**src/rtl/hsiao_secded_codec.sv**
```systemverilog
// hsiao_secded_codec
// -----------------------------------------------------------------------------
// Hsiao single-error-correct / double-error-detect encoder and decoder behind
// a two-stage valid/ready pipeline, with saturating SEC and DED event counters.
//
// Codeword layout: code[N-1:R] = data, code[R-1:0] = parity.
// Data bit i uses the i-th odd-weight (>= 3) R-bit vector in ascending numeric
// order as its H column. Parity bit j uses the unit vector e_j.
//
// Parameters
//   DATA_W : data width (8, 16, 32 or 64)
//   CNT_W  : width of the SEC/DED event counters
//
// Ports
//   clk          : clock, all state on the rising edge
//   rst_n        : asynchronous active-low reset
//   in_valid     : input beat offered
//   in_ready     : input beat accepted when in_valid && in_ready
//   in_mode      : 0 = encode, 1 = decode
//   in_data      : encode uses [DATA_W-1:0]; decode uses the whole codeword
//   out_valid    : result beat present
//   out_ready    : downstream accepts the result beat
//   out_code     : encoded or corrected codeword
//   out_data     : corrected data
//   out_syndrome : decode syndrome (0 for encode beats)
//   out_sec      : single error corrected
//   out_ded      : uncorrectable error detected
//   out_mode     : mode of the beat being presented
//   cnt_clr      : synchronous clear of both counters (wins over increments)
//   sec_cnt      : saturating count of SEC events on decode handshakes
//   ded_cnt      : saturating count of DED events on decode handshakes
// -----------------------------------------------------------------------------
module hsiao_secded_codec #(
    parameter  int DATA_W = 8,
    parameter  int CNT_W  = 16,
    localparam int R = (DATA_W <= 8)  ? 5 :
                       (DATA_W <= 16) ? 6 :
                       (DATA_W <= 32) ? 7 : 8,
    localparam int N = DATA_W + R
) (
    input  logic              clk,
    input  logic              rst_n,
    input  logic              in_valid,
    output logic              in_ready,
    input  logic              in_mode,
    input  logic [N-1:0]      in_data,
    output logic              out_valid,
    input  logic              out_ready,
    output logic [N-1:0]      out_code,
    output logic [DATA_W-1:0] out_data,
    output logic [R-1:0]      out_syndrome,
    output logic              out_sec,
    output logic              out_ded,
    output logic              out_mode,
    input  logic              cnt_clr,
    output logic [CNT_W-1:0]  sec_cnt,
    output logic [CNT_W-1:0]  ded_cnt
);

    // -------------------------------------------------------------------------
    // H matrix construction (elaboration-time only)
    // -------------------------------------------------------------------------

    // idx-th R-bit vector of odd weight >= 3, scanning values in ascending order.
    function automatic logic [R-1:0] data_col(input int idx);
        logic [R-1:0] res;
        logic [R-1:0] vec;
        int           found;
        res   = '0;
        found = 0;
        for (int v = 0; v < (1 << R); v++) begin
            vec = R'(v);
            if (($countones(vec) >= 3) && (($countones(vec) % 2) == 1)) begin
                if (found == idx) begin
                    res = vec;
                end
                found++;
            end
        end
        return res;
    endfunction

    // Column of codeword bit k: unit vectors for parity, odd-weight for data.
    function automatic logic [R-1:0] code_col(input int k);
        logic [R-1:0] res;
        if (k < R) begin
            res = R'(1) << k;
        end else begin
            res = data_col(k - R);
        end
        return res;
    endfunction

    // Row j of the data part of H: which data bits feed parity bit j.
    function automatic logic [DATA_W-1:0] row_mask(input int j);
        logic [DATA_W-1:0] m;
        logic [R-1:0]      c;
        m = '0;
        for (int i = 0; i < DATA_W; i++) begin
            c    = data_col(i);
            m[i] = c[j];
        end
        return m;
    endfunction

    // -------------------------------------------------------------------------
    // Pipeline state
    // -------------------------------------------------------------------------
    logic              s1_valid_reg;
    logic              s1_mode_reg;
    logic [N-1:0]      s1_code_reg;
    logic [R-1:0]      s1_syn_reg;

    logic              s2_valid_reg;
    logic              s2_mode_reg;
    logic [N-1:0]      s2_code_reg;
    logic [R-1:0]      s2_syn_reg;
    logic              s2_sec_reg;
    logic              s2_ded_reg;

    logic [CNT_W-1:0]  sec_cnt_reg;
    logic [CNT_W-1:0]  ded_cnt_reg;

    logic              s1_advance;
    logic              s2_advance;
    logic              out_hs;

    // -------------------------------------------------------------------------
    // Stage 1 combinational: parity generation and syndrome
    // -------------------------------------------------------------------------
    logic [R-1:0]      enc_parity;   // parity of in_data[DATA_W-1:0] (encode)
    logic [R-1:0]      rx_parity;    // parity recomputed from received data
    logic [N-1:0]      s1_code_next;
    logic [R-1:0]      s1_syn_next;

    for (genvar gi = 0; gi < R; gi++) begin : g_parity
        localparam logic [DATA_W-1:0] ROW = row_mask(gi);
        assign enc_parity[gi] = ^(in_data[DATA_W-1:0] & ROW);
        assign rx_parity[gi]  = ^(in_data[N-1:R] & ROW);
    end

    always_comb begin
        s1_code_next = {in_data[DATA_W-1:0], enc_parity};
        s1_syn_next  = '0;
        if (in_mode) begin
            s1_code_next = in_data;
            s1_syn_next  = rx_parity ^ in_data[R-1:0];
        end
    end

    // -------------------------------------------------------------------------
    // Stage 2 combinational: column match and correction
    // -------------------------------------------------------------------------
    // No column is zero and all columns are distinct, so at most one flip bit
    // is set, and none for a zero syndrome. A nonzero syndrome with no match is
    // exactly the uncorrectable case, which leaves the codeword untouched.
    logic [N-1:0]      flip;
    logic              s2_sec_next;
    logic              s2_ded_next;

    for (genvar gi = 0; gi < N; gi++) begin : g_match
        localparam logic [R-1:0] COL = code_col(gi);
        assign flip[gi] = (s1_syn_reg == COL);
    end

    assign s2_sec_next = |flip;
    assign s2_ded_next = (s1_syn_reg != '0) && !s2_sec_next;

    // -------------------------------------------------------------------------
    // Handshake
    // -------------------------------------------------------------------------
    // A stage moves when it is empty or the stage after it is empty/draining.
    assign s2_advance = !s2_valid_reg || out_ready;
    assign s1_advance = s2_advance;
    assign in_ready   = !s1_valid_reg || s1_advance;
    assign out_hs     = s2_valid_reg && out_ready;

    // -------------------------------------------------------------------------
    // Stage 1 registers
    // -------------------------------------------------------------------------
    always_ff @(posedge clk or negedge rst_n) begin
        if (!rst_n) begin
            s1_valid_reg <= 1'b0;
            s1_mode_reg  <= 1'b0;
            s1_code_reg  <= '0;
            s1_syn_reg   <= '0;
        end else if (in_ready) begin
            s1_valid_reg <= in_valid;
            // Payload only captured on acceptance so idle cycles do not disturb it.
            if (in_valid) begin
                s1_mode_reg <= in_mode;
                s1_code_reg <= s1_code_next;
                s1_syn_reg  <= s1_syn_next;
            end
        end
    end

    // -------------------------------------------------------------------------
    // Stage 2 (output) registers
    // -------------------------------------------------------------------------
    always_ff @(posedge clk or negedge rst_n) begin
        if (!rst_n) begin
            s2_valid_reg <= 1'b0;
            s2_mode_reg  <= 1'b0;
            s2_code_reg  <= '0;
            s2_syn_reg   <= '0;
            s2_sec_reg   <= 1'b0;
            s2_ded_reg   <= 1'b0;
        end else if (s2_advance) begin
            s2_valid_reg <= s1_valid_reg;
            if (s1_valid_reg) begin
                s2_mode_reg <= s1_mode_reg;
                s2_code_reg <= s1_code_reg ^ flip;
                s2_syn_reg  <= s1_syn_reg;
                s2_sec_reg  <= s2_sec_next;
                s2_ded_reg  <= s2_ded_next;
            end
        end
    end

    // -------------------------------------------------------------------------
    // Event counters
    // -------------------------------------------------------------------------
    always_ff @(posedge clk or negedge rst_n) begin
        if (!rst_n) begin
            sec_cnt_reg <= '0;
            ded_cnt_reg <= '0;
        end else if (cnt_clr) begin
            sec_cnt_reg <= '0;
            ded_cnt_reg <= '0;
        end else if (out_hs && s2_mode_reg) begin
            if (s2_sec_reg && (sec_cnt_reg != '1)) begin
                sec_cnt_reg <= sec_cnt_reg + CNT_W'(1);
            end
            if (s2_ded_reg && (ded_cnt_reg != '1)) begin
                ded_cnt_reg <= ded_cnt_reg + CNT_W'(1);
            end
        end
    end

    // -------------------------------------------------------------------------
    // Outputs
    // -------------------------------------------------------------------------
    assign out_valid    = s2_valid_reg;
    assign out_code     = s2_code_reg;
    assign out_data     = s2_code_reg[N-1:R];
    assign out_syndrome = s2_syn_reg;
    assign out_sec      = s2_sec_reg;
    assign out_ded      = s2_ded_reg;
    assign out_mode     = s2_mode_reg;
    assign sec_cnt      = sec_cnt_reg;
    assign ded_cnt      = ded_cnt_reg;

endmodule

```
**config.mk**
```make
export PLATFORM = ihp-sg13g2
export DESIGN_NAME = hsiao_secded_codec
export DESIGN_NICKNAME = d
export VERILOG_FILES = /design/src/rtl/hsiao_secded_codec.sv
export SDC_FILE = /design/constraint.sdc
export NUM_CORES = 1
export LEC_CHECK = 0
export ABC_AREA = 1
export BUFFER_PORTS_ARGS = -buffer_cell sg13g2_buf_2
export CELL_PAD_IN_SITES_DETAIL_PLACEMENT = 1
export CELL_PAD_IN_SITES_GLOBAL_PLACEMENT = 2
export CORE_MARGIN = 20
export CORE_UTILIZATION = 32
export DETAILED_ROUTE_END_ITERATION = 12
export HOLD_SLACK_MARGIN = 0.15
export PLACE_DENSITY = 0.77
export SYNTH_ARGS = -nofsm -noshare
export SYNTH_HDL_FRONTEND = slang
export SYNTH_SLANG_ARGS = --single-unit
```
**constraint.sdc**
```tcl
create_clock -name clk -period 1.55 [get_ports clk]
set_clock_uncertainty 0.1 [all_clocks]
set_input_delay 0 -clock clk [delete_from_list [all_inputs] [get_ports clk]]
set_output_delay 0 -clock clk [all_outputs]
set_load 0.02 [all_outputs]
```
# Word level (Yosys, flattened, before mapping)

Index checks and enable logic that the tools add are counted.
W data, S select, Z words.

Flip-flop bits (word level): 74
Latch bits: 0
RAM bits: 0
ROM bits: 0
Memories: 0

Add/subtract/negate cells: 2
Multiply operators: 0
Div/mod/pow operators: 0
Order comparisons: 0
Eq/ne operators: 15
Shifts and indexed selects: 0
Multiplexer cells: 8
Bitwise gates (word level): 2
Reduce and logical (&&, ||, !) cells: 29

Operators by type and width:

| operator                | count |
|---|---|
| $mux W16                | 6 |
| $reduce_xor A8 Y1       | 10 |
| $add A16 B1 Y16 const B | 2 |
| $ne A16 B16 Y1 const B  | 2 |
| $eq A5 B5 Y1 const B    | 5 |
| $eq A5 B4 Y1 const B    | 4 |
| $mux W13                | 1 |
| $reduce_or A13 Y1       | 1 |
| $xor A13 B13 Y13        | 1 |
| $eq A5 B3 Y1 const B    | 2 |
| $reduce_and A2 Y1       | 4 |
| $reduce_bool A2 Y1      | 3 |
| $eq A5 B1 Y1 const B    | 1 |
| $eq A5 B2 Y1 const B    | 1 |
| $logic_and A1 B1 Y1     | 5 |
| $mux W5                 | 1 |
| $reduce_bool A5 Y1      | 1 |
| $xor A5 B5 Y5           | 1 |
| $logic_not A1 Y1        | 3 |
| $logic_or A1 B1 Y1      | 2 |

# Longest topological paths before layout

Gate-level depths: netlist of run 1.

Word-level depth: 5
Gate-level depth with buffers: 12
Depth with buffers taken out: 11

# Least setup slack after synthesis of run 1

Ideal clock, no wire load.

Kind: register to register
Start point: register sec_cnt_reg[0], in the netlist sec_cnt[0]
End point: register sec_cnt_reg[10], in the netlist sec_cnt[10]
Setup time: 0.118 ns
Arrival: 1.474 ns
Data required time: 1.332 ns
Path slack: -0.143 ns
Stages on the path, launching flop included: 13
Path buffers: 2
Clock period less this slack: 1.693 ns
Cells stage by stage: dfrbpq_1 nand2_2 nor3_2 nand4_1 nor3_2 nand3_1 nor3_2 nand3_1 buf_4 nand2_2 buf_8 nand3_1 nand2_1

Word-level cells in the longest chain between the ends: 4
Elaborated cells on any way between the ends: 8
Classes of those cells: 1 x add/sub; 1 x eq/ne; 3 x mux; 3 x reduce/logical

Ends and longest elaborated chain:

| what                                              | RTL line | text |
|---|---|---|
| start: declaration                                | 121      | `logic [CNT_W-1:0] sec_cnt_reg;` |
| start signal: assignment                          | 233      | `sec_cnt_reg <= sec_cnt_reg + CNT_W'(1);` |
| $add A16 B1 Y16 or $ne A16 B16 Y1 (tied branches) | 233, 232 |  |
| $mux W16 or $logic_and A1 B1 Y1 (tied branches)   | 232      | `if (s2_sec_reg && (sec_cnt_reg != '1)) begin` |
| $mux W16 or $reduce_bool A2 Y1 (tied branches)    | -        |  |
| $mux W16 or $reduce_and A2 Y1 (tied branches)     | -        |  |

Parallel ways exist; a longest one is shown, timed or not. The select of a mux whose other input is x is not followed.
A chain may end at the register's enable or synchronous reset.

# Worst setup path in the final report of run 1

Start point: register ded_cnt_reg[1], in the netlist ded_cnt[1]
End point: register ded_cnt_reg[1], in the netlist ded_cnt[1]

Word-level cells in the longest chain between the ends: 4
Elaborated cells on any way between the ends: 8
Classes of those cells: 1 x add/sub; 1 x eq/ne; 3 x mux; 3 x reduce/logical

Ends and longest elaborated chain:

| what                                              | RTL line | text |
|---|---|---|
| start: declaration                                | 122      | `logic [CNT_W-1:0] ded_cnt_reg;` |
| start signal: assignment                          | 236      | `ded_cnt_reg <= ded_cnt_reg + CNT_W'(1);` |
| $add A16 B1 Y16 or $ne A16 B16 Y1 (tied branches) | 236, 235 |  |
| $mux W16 or $logic_and A1 B1 Y1 (tied branches)   | 235      | `if (s2_ded_reg && (ded_cnt_reg != '1)) begin` |
| $mux W16 or $reduce_bool A2 Y1 (tied branches)    | -        |  |
| $mux W16 or $reduce_and A2 Y1 (tied branches)     | -        |  |

Parallel ways exist; a longest one is shown, timed or not. The select of a mux whose other input is x is not followed.

==> metrics.md, run 1 <==
| Metric | Value |
|---|---|
| I/O pins | 82 |
| Core Area | 23200 sq um |
| Commonest non-fill, non-tap cells in the layout | buf_2, buf_1, dfrbpq_1 |
| Fin util | roughly 45% |
| Max-fanout violation count | 1 |
| CP endpoint kind | flip-flop |
| ANT nets after route | 0 |
| Die X | 194 um |
| Vias in the first global route | around 4300 |
| Seq cells post-synth | 74 |
| # nets final | 744 |
| Syn Nets | 545 |
| CP Launch Type | flip-flop |
| TritonCTS clock tree | done |
| CTS clk-pin slew, worst paths | 0.03 ns |
| Min-Delay Startpoint | out_ready |
| Ys Warns | 1 |
| Maximum clock rate | 611 MHz |
| Post-synthesis sequential area ratio | 47.7% |
| Maximum vdd drop | approximately 9200 uV |
| Count of input and output buffers | 81 |
| Well Taps | 0 |
| # clock sinks | 74 |
| Post-synth cell types | 23 |
| Worst EP arrival | 1.71 ns |
| Hpwl dp | 14.0 mm |
| GRT Metal2 Usage | 17.6% |
| DRC | 0 |
| Slew Viols, Final | 0 |
| Worst Reg2Reg Path Length in Cells | 13 |
| Share of cells above drive strength 1 | 23.2% |
| Global Route Metal4 Usage | 0.323% |
| Mapped Area | 7610 sq um |
| Largest net degree at the start of global routing | 17 |
| Die area | between 30000 and 40000 sq um |
| Synthesized netlist cell count | 526 |
| Worst reg2reg setup slack | -0.09 ns |
| Max-cap violations | 0 |
| GRT Max-Usage Layer | Metal2 |
| Commonest non-fill, non-tap cell in the layout | buf_2 |
| Final min period | 1.64 ns |
| Grt ovf | 0 |
| Place WS | -0.0480 ns |
| Crit path kind | reg2reg |
| Root Driver | buf_8 |
| Crit-path max FO | 7 |
| Initial DRC count | 190 |
| Worst Hold Endpoint | out_valid$_DFFE_PN0P_ |
| Setup violations, final | 15 |
| Failing checks | max-fanout violations, negative setup slack |
| FILL cells | roughly 1600 |
| DR WL/cell | 24.5 um |
| Static leakage | 798 nW |
| Clock buffer depth | 2 |
| Rows | 40 |
| Syn avg cell area | 14.5 sq um |
| FF-to-FF End | ded_cnt[1]$_DFFE_PN0P_ |
| Slew @ Worst Pin | 0.386 ns |
| RSZ-0062 raised after global routing | yes |
| Area grow syn2layout | 36.9% |
| First-pass GRT wire length | 28.4 mm |
| Power density over the cells | 624 nW/um^2 |
| Fin. Hold Viols | 0 |
| Ant. Diodes | 0 |
| Status | complete, but fails checks |
| Reg2reg start | ded_cnt[1]$_DFFE_PN0P_ |
| Vert. Die Dim | 194 um |
| Num CTS Buffers | 17 |
| Global routing usage on Metal3 | 9.69% |
| Crit share post-route | 106% |
| Starting density of the core | 32.8% |
| H-tree level count | 4 |
| Critical Path RT | 1.63 ns |
| Number of vias per cell | 5.48 |
| Post-route setup slack | -0.0865 ns |
| Relative slew margins | between 80 and 90% |
| Worst-skew pair later-pin latency | approximately 0.3 ns |
| GRT Overall Usage | under 10% |
| Initial antenna violation count | 0 |
| First-pass detailed-route iteration total | 4 |
| Hold Path Class | in2reg |
| WHS Path Cells | 5 |
| Routed WL | approximately 18 mm |
| Vias after detailed routing | between 4000 and 5000 |
| Gpl congestion | 0.497 |
==> stage by stage <==
stage          cell area [sq um]  power (mW)  hold slack, ns  setup TNS, ns  instances
2_1_floorplan               7630        3.72        -0.00299          -1.39        526
3_3_place_gp                8660        4.13           0.154              0        649
3_5_place_dp                8660        4.16           0.162         -0.371        649
4_1_cts                    10200        6.56           0.154         -0.233        728
5_1_grt                    10400        6.77           0.190          -4.45        738
6_report                   10400        6.50           0.185         -0.846        738
==> worst max-delay path, cell delays in order, from the launching register on <==
cell      delay (ns)
dfrbpq_2        0.19
nand2_2         0.06
nor3_2          0.08
nand4_1         0.13
buf_2           0.13
nor3_2          0.12
nand3_1         0.12
nor3_2          0.10
nand3_1         0.11
buf_1           0.10
nand2_2         0.06
buf_8           0.10
nand3_1         0.08
nand2_1         0.05
==> routing by layer <==
layer / part of all wire (%) / routed length (um) / vias up
Metal2: 57 / 10300 / 1810
Metal4: 2.5 / 456 / 0
Metal1: - / - / 2177
Metal3: 41 / 7380 / 54
Metal5: 0 / 0 / -
==> cell type report <==
cell class / count / area [sq um] / share of cell area [%]
clock inverter: 6 / 32.7 / 0.314
sequential: 74 / 3640 / 34.9
multi-input combinational: 355 / 3490 / 33.5
inverter: 64 / 361 / 3.47
timing repair buffer: 213 / 2080 / 20.0
clock buffer: 26 / 815 / 7.82
==> where the power goes <==
group / internal [mW] / switching (mW)
sequential: 2.97 / 0.138
clock: 1.62 / 0.681
combinational: 0.456 / 0.637
==> synthesized netlist by cell type (all sizes together) <==
library cell | instances | area [sq um]
mux2 | 4 | 72.6
dfrbpq | 74 | 3630
nand2 | 82 | 610
nor4 | 10 | 109
nor3 | 36 | 370
buf | 33 | 292
nand3 | 46 | 417
a21o | 2 | 25.4
o21ai | 35 | 318
xor2 | 5 | 72.6
nand4 | 6 | 65.3
nand2b | 6 | 54.4
nor2 | 54 | 392
nor2b | 3 | 27.2
inv | 64 | 348
nand3b | 1 | 12.7
a21oi | 27 | 245
xnor2 | 38 | 552
==> how the worst max path moves through the flow <==
stage / startpoint / end / slack (ns) / cells after the start
final: ded_cnt[1]$_DFFE_PN0P_ / ded_cnt[1]$_DFFE_PN0P_ / -0.09 / 13
after global routing: ded_cnt[2]$_DFFE_PN0P_ / ded_cnt[1]$_DFFE_PN0P_ / -0.21 / 13
after CTS: ded_cnt[1]$_DFFE_PN0P_ / ded_cnt[1]$_DFFE_PN0P_ / -0.05 / 12
after detailed placement: ded_cnt[2]$_DFFE_PN0P_ / ded_cnt[14]$_DFFE_PN0P_ / -0.05 / 12
after global placement: ded_cnt[2]$_DFFE_PN0P_ / ded_cnt[0]$_DFFE_PN0P_ / 0.02 / 11
after floorplan: sec_cnt[0]$_DFFE_PN0P_ / sec_cnt[10]$_DFFE_PN0P_ / -0.09 / 12
==> timing repair <==
item,in CTS,in global routing
setup endpoints to repair,18,48
setup buffers,13,13
gates resized for setup,12,37
hold endpoints to repair,66,0
gates cloned,0,0
hold buffers,35,0
pin swaps,10,11
==> cells by family (layout without fill, tap and decap cells) <==
logic type	count (synthesis)	in the layout	share of synthesized area (%)
buffers and inverters	97	309	8.42
multiplexers	4	4	0.954
AO/OA/AOI/OAI	64	64	7.73
flip-flops	74	74	47.7
AND/OR/NAND/NOR	244	244	27.0
XOR/XNOR	43	43	8.20
Note: power is estimated with default switching activity, not from simulation.
==> run 2, diff against run 1 <==
PLACE_DENSITY = default   (was 0.77)
PLACE_DENSITY_LB_ADDON = 0.05   (was default)
==> metrics.md, run 2 (same netlist as run 1, synthesis figures left out) <==
| Metric | Value |
|---|---|
| Area grow syn2layout | 37.8% |
| Well Taps | 0 (unchanged) |
| Vias after detailed routing | 3995 (-1.1%) |
| Power density over the cells | 623 nW/um^2 (-0.11%) |
| Static leakage | 794 nW (-0.41%) |
| Crit path kind | reg2reg |
| Max-cap violations | 0 (unchanged) |
| GRT Overall Usage | 6.58% (-0.082 points) |
| Die area | 37700 sq um (unchanged) |
| Critical Path RT | 1.62 ns (about the same) |
| TritonCTS clock tree | done |
| Largest net degree at the start of global routing | 17 (unchanged) |
| Fin. Hold Viols | 0 (unchanged) |
| Post-Layout Cell Count | 740 (+0.27%) |
| Max-fanout violation count | 1 (unchanged) |
| Grt ovf | 0 (unchanged) |
| Vert. Die Dim | 194 um (unchanged) |
| Ant. Diodes | 0 (unchanged) |
| H-tree level count | 4 (unchanged) |
| RSZ-0062 raised after global routing | yes |
| CTS clk-pin slew, worst paths | 0.03 ns (about the same) |
| Slew @ Worst Pin | 0.345 ns (-0.0415 ns) |
| First-pass GRT wire length | 28.2 mm (-0.61%) |
| Worst-skew pair later-pin latency | 0.29 ns (about the same) |
| Relative slew margins | 86.2% (+1.7 points) |
| Crit share post-route | 104% (-1.2 points) |
| Clock buffer depth | 2 (unchanged) |
| Vias in the first global route | 4279 (-0.28%) |
| Rows | 40 (unchanged) |
| Initial DRC count | 180 (-5.3%) |
| Global routing usage on Metal3 | 9.45% (-0.23 points) |
| Status | complete, but fails checks |
| Number of vias per cell | 5.40 (-1.4%) |
| Initial antenna violation count | 0 (unchanged) |
| Commonest non-fill, non-tap cells in the layout | buf_2, buf_1, inv_1, dfrbpq_1, nand2_1 |
| # clock sinks | 74 (unchanged) |
| Place WS | -0.0979 ns (-0.0498 ns) |
| DRC | 0 (unchanged) |
| Core Area | 23200 sq um (unchanged) |
| Gpl congestion | 0.492 (-0.99%) |
| First-pass detailed-route iteration total | 4 (unchanged) |
| GRT Max-Usage Layer | Metal2 |
| Root Driver | buf_8 |
| Slew Viols, Final | 0 (unchanged) |
| Maximum clock rate | 618 MHz (+1.1%) |
| Num CTS Buffers | 17 (unchanged) |
| # nets final | 746 (+0.27%) |
| Cells after DPL | 651 (+0.31%) |
| Worst EP arrival | 1.69 ns (-0.02 ns) |
| Failing checks | max-fanout violations, negative setup slack |
| ANT nets after route | 0 (unchanged) |
| Count of input and output buffers | 81 (unchanged) |
| Final min period | 1.62 ns (-0.0185 ns) |
| Setup violations, final | 23 (+8) |
| Post-route setup slack | -0.0680 ns (+0.0185 ns) |
| Routed WL | 18.3 mm (+0.94%) |
| I/O pins | 82 (unchanged) |
| DR WL/cell | 24.7 um (+0.67%) |
| Crit-path max FO | 2 (-5) |
| Hpwl dp | 14.0 mm (-0.11%) |
| GRT Metal2 Usage | 17.8% (+0.25 points) |
| Share of cells above drive strength 1 | 21.1% (-2.1 points) |
| Starting density of the core | 32.8% (unchanged) |
| Die X | 194 um (unchanged) |
| Maximum vdd drop | 8010 uV (-13%) |
| Global Route Metal4 Usage | 0% (-0.32 points) |
| CP Launch Type | flip-flop |
| CP endpoint kind | flip-flop |
| Hold Path Class | in2reg |
| Fin util | 45.1% (+0.30 points) |
| Commonest non-fill, non-tap cell in the layout | buf_2 |
-- run 2: layer usage --
metal	routed length, um	part of all wire [%]	vias to the layer above
Metal2	11000	60	1789
Metal5	0	0	-
Metal3	7200	39	20
Metal1	-	-	2186
Metal4	114	0.62	0
-- run 2: power breakdown --
part	internal (mW)	total, mW	switching [mW]
registers	2.97	3.10	0.129
logic	0.496	1.14	0.644
clock network	1.62	2.30	0.680
total	5.08	6.53	1.45
-- run 2: worst max-delay path, stage by stage (launching register included) --
cell	delay [ns]
dfrbpq_2	0.19
nand2_2	0.06
nor3_2	0.12
nand4_1	0.14
buf_2	0.12
nor3_2	0.08
nand3_1	0.12
nor3_2	0.11
buf_1	0.12
nand2_2	0.07
nor2_2	0.08
buf_1	0.08
o21ai_1	0.06
nor2_1	0.06
-- run 2: final cells by class --
cell class / count / area (sq um)
multi-input cells: 355 / 3430
clock buffers: 26 / 815
clock inverters: 6 / 32.7
inverters: 64 / 356
repair buffers: 215 / 2220
fillers: 1674 / 12700
flip-flops and latches: 74 / 3640
-- run 2: final timing paths --
kind | startpoint | endpoint | slack, ns | depth (start not counted)
worst min register to register | out_syndrome[3]$_DFFE_PN0P_ | out_syndrome[3]$_DFFE_PN0P_ | 0.20 | 2
worst min-delay path | cnt_clr | sec_cnt[8]$_DFFE_PN0P_ | 0.15 | 6
max in group asynchronous | rst_n | out_code[1]$_DFFE_PN0P_ | 0.67 | 4
worst max register to register | sec_cnt[1]$_DFFE_PN0P_ | sec_cnt[14]$_DFFE_PN0P_ | -0.07 | 13
min in group asynchronous | rst_n | sec_cnt[9]$_DFFE_PN0P_ | 0.22 | 2
worst max-delay path | sec_cnt[1]$_DFFE_PN0P_ | sec_cnt[14]$_DFFE_PN0P_ | -0.07 | 13
-- run 2: what timing repair did --
item                                    4_1_cts  5_1_grt
resized for setup                            14       21
endpoints found under the setup margin       22       49
endpoints found under the hold margin        84        0
setup buffers                                13        4
pin swaps                                     9       19
hold buffers                                 43        0
-- run 2: metrics by stage --
step | area [sq um] | hold slack [ns] | TNS, ns | total power, mW
floorplan | 7630 | -0.00299 | -1.39 | 3.72
global placement | 8710 | 0.139 | -0.648 | 4.17
detailed placement | 8710 | 0.145 | -0.977 | 4.18
CTS | 10400 | 0.151 | -1.14 | 6.61
global route | 10500 | 0.174 | -5.24 | 6.82
finish | 10500 | 0.151 | -0.779 | 6.53
==> run 3, diff against run 2 <==
ABC_CLOCK_PERIOD_IN_PS = 1550   (was default)
CORE_ASPECT_RATIO = 1.2   (was default)
==> metrics.md, run 3 (same netlist as run 1, synthesis figures left out) <==
| Metric | Value |
|---|---|
| Critical Path Source | ded_cnt[1]$_DFFE_PN0P_ |
| Maximum clock rate | 609 MHz (-1.4%) |
| Number of vias per cell | 5.36 (-0.74%) |
| Root Driver | buf_8 |
| Failing checks | max-fanout violations, negative setup slack |
| Comb pwr share | 17.3% (about the same) |
| I/O pins | 82 (unchanged) |
| Vias after detailed routing | 3912 (-2.1%) |
| Hold Path Class | in2async |
| Largest net degree at the start of global routing | 17 (unchanged) |
| Setup violations, final | 16 (-30%) |
| Vert. Die Dim | 209 um (+7.6%) |
| Crit path kind | reg2reg |
| # clock sinks | 74 (unchanged) |
| Status | complete, but fails checks |
| Commonest non-fill, non-tap cell in the layout | buf_2 |
| Rows | 43 (+7.5%) |
| Power share of the sequential group | 48.2% (+0.8 points) |
| Post-route setup slack | -0.0910 ns (-0.0230 ns) |
| Clock share of power | 34.5% (-0.7 points) |
| Total Neg Setup Slack | -0.937 ns (-0.158 ns) |
| Grt ovf | 0 (unchanged) |
| Gpl congestion | 0.522 (+6.1%) |
| P_sw | 1.44 mW (-1.1%) |
| Commonest non-fill, non-tap cells in the layout | buf_2, buf_1, inv_1 |
| Vias in the first global route | 4139 (-3.3%) |
| Clock buffer depth | 2 (unchanged) |
| Static leakage | 776 nW (-2.3%) |
| H-tree level count | 4 (unchanged) |
| RSZ-0062 raised after global routing | yes |
| ANT nets after route | 0 (unchanged) |
| Count of input and output buffers | 81 (unchanged) |
| Crit share post-route | 106% (+1.5 points) |
| DRC | 0 (unchanged) |
| Reg2reg start | ded_cnt[1]$_DFFE_PN0P_ |
| Core Area | 22800 sq um (-1.9%) |
| GRT Overall Usage | 6.46% (-0.13 points) |
| Area grow syn2layout | 35.8% |
| CP endpoint kind | flip-flop |
| Cells after DPL | 653 (+0.31%) |
| TritonCTS clock tree | done |
| Routed WL | 18.1 mm (-1.2%) |
| Die X | 181 um (-6.9%) |
| Post-Layout Cell Count | 730 (-1.4%) |
| Fin area | 10300 sq um (-1.4%) |
| Placed cell area | 8690 sq um (-0.23%) |
| Final min period | 1.64 ns (+0.0230 ns) |
| Worst EP arrival | 1.72 ns (+0.03 ns) |
| Initial antenna violation count | 0 (unchanged) |
| Maximum vdd drop | 7680 uV (-4.1%) |
| DR WL/cell | 24.7 um (+0.11%) |
| Max-fanout violation count | 1 (unchanged) |
| Final Power | 6.43 mW (-1.7%) |
| # nets final | 745 (-0.13%) |
| Ant. Diodes | 0 (unchanged) |
| Hpwl dp | 14.0 mm (about the same) |
| Fin util | 45.4% (+0.22 points) |
| Crit-path max FO | 4 (+2) |
| Power density over the cells | 622 nW/um^2 (-0.24%) |
| Die area | 37800 sq um (+0.13%) |
| CP Launch Type | flip-flop |
| Sw frac | 22.4% (+0.13 points) |
| Num CTS Buffers | 17 (unchanged) |
| CTS clk-pin slew, worst paths | 0.03 ns (about the same) |
| Slew Viols, Final | 0 (unchanged) |
| Starting density of the core | 33.4% (+0.64 points) |
| Worst-skew pair later-pin latency | 0.30 ns (about the same) |
| First-pass detailed-route iteration total | 4 (unchanged) |
| Fin. Hold Viols | 0 (unchanged) |
| Internal power | 4.99 mW (-1.8%) |
| Slew @ Worst Pin | 0.313 ns (-0.0322 ns) |
| Share of cells above drive strength 1 | 21.6% (+0.56 points) |
| Well Taps | 0 (unchanged) |
| First-pass GRT wire length | 28.0 mm (-0.87%) |
| Critical Path RT | 1.63 ns (about the same) |
| Max-cap violations | 0 (unchanged) |
| Relative slew margins | 87.5% (+1.3 points) |
| Initial DRC count | 198 (+10%) |
-- run 3: power groups by stage --
stage                     Combinational, mW  Clock (mW)  Sequential (mW)
final                                  1.11        2.22             3.10
after CTS                              1.12        2.26             3.11
after global routing                   1.23        2.34             3.14
after floorplan                       0.520           0             3.20
after detailed placement               1.04           0             3.13
after global placement                 1.03           0             3.12
-- run 3: critical path, stage by stage, from the launching register on --
cell      delay (ns)
dfrbpq_2        0.18
nand2_2         0.06
nor3_2          0.10
nand4_1         0.19
nor3_2          0.14
nand3_1         0.15
nor3_2          0.11
nand3_1         0.14
buf_2           0.13
buf_4           0.08
nand2_2         0.03
nand2_1         0.05
a21oi_1         0.06
-- run 3: final timing paths --
path | to | slack, ns | cells past startpoint
worst min-delay path | out_syndrome[4]$_DFFE_PN0P_ | 0.18 | 2
min in group clk | out_syndrome[1]$_DFFE_PN0P_ | 0.19 | 2
worst max register to register | ded_cnt[7]$_DFFE_PN0P_ | -0.09 | 12
worst max-delay path | ded_cnt[7]$_DFFE_PN0P_ | -0.09 | 12
max in group asynchronous | ded_cnt[11]$_DFFE_PN0P_ | 0.67 | 4
worst min register to register | out_syndrome[1]$_DFFE_PN0P_ | 0.19 | 2
-- run 3: area by class of cell --
| type | count | area, sq um |
|---|---|---|
| clock inverter | 6 | 32.7 |
| multi-input combinational | 355 | 3440 |
| fill | 1626 | 12400 |
| sequential | 74 | 3640 |
| timing repair buffer | 214 | 2110 |
| inverter | 64 | 357 |
| clock buffer | 17 | 749 |
-- run 3: stage by stage --
step	hold WS, ns	setup WS, ns
2_1_floorplan	-0.00299	-0.0896
3_3_place_gp	0.122	-0.0559
3_5_place_dp	0.119	-0.0857
4_1_cts	0.164	-0.0834
5_1_grt	0.164	-0.241
6_report	0.178	-0.0910
-- run 3: metal layers --
layer / vias to the layer above / routed length [um] / part of all wire [%] / global-route usage (%)
Metal5: - / 0 / 0 / 0
Metal4: 0 / 212 / 1.2 / 0
Metal3: 26 / 6520 / 36 / 8.52
Metal2: 1716 / 11300 / 63 / 18.5
Metal1: 2170 / - / - / -
-- run 3: timing repair --
action / 4_1_cts / 5_1_grt
endpoints found under the setup margin: 16 / 34
setup buffers: 9 / 10
resized for setup: 12 / 25
endpoints found under the hold margin: 73 / 0
hold buffers: 36 / 0
pin swaps: 2 / 11
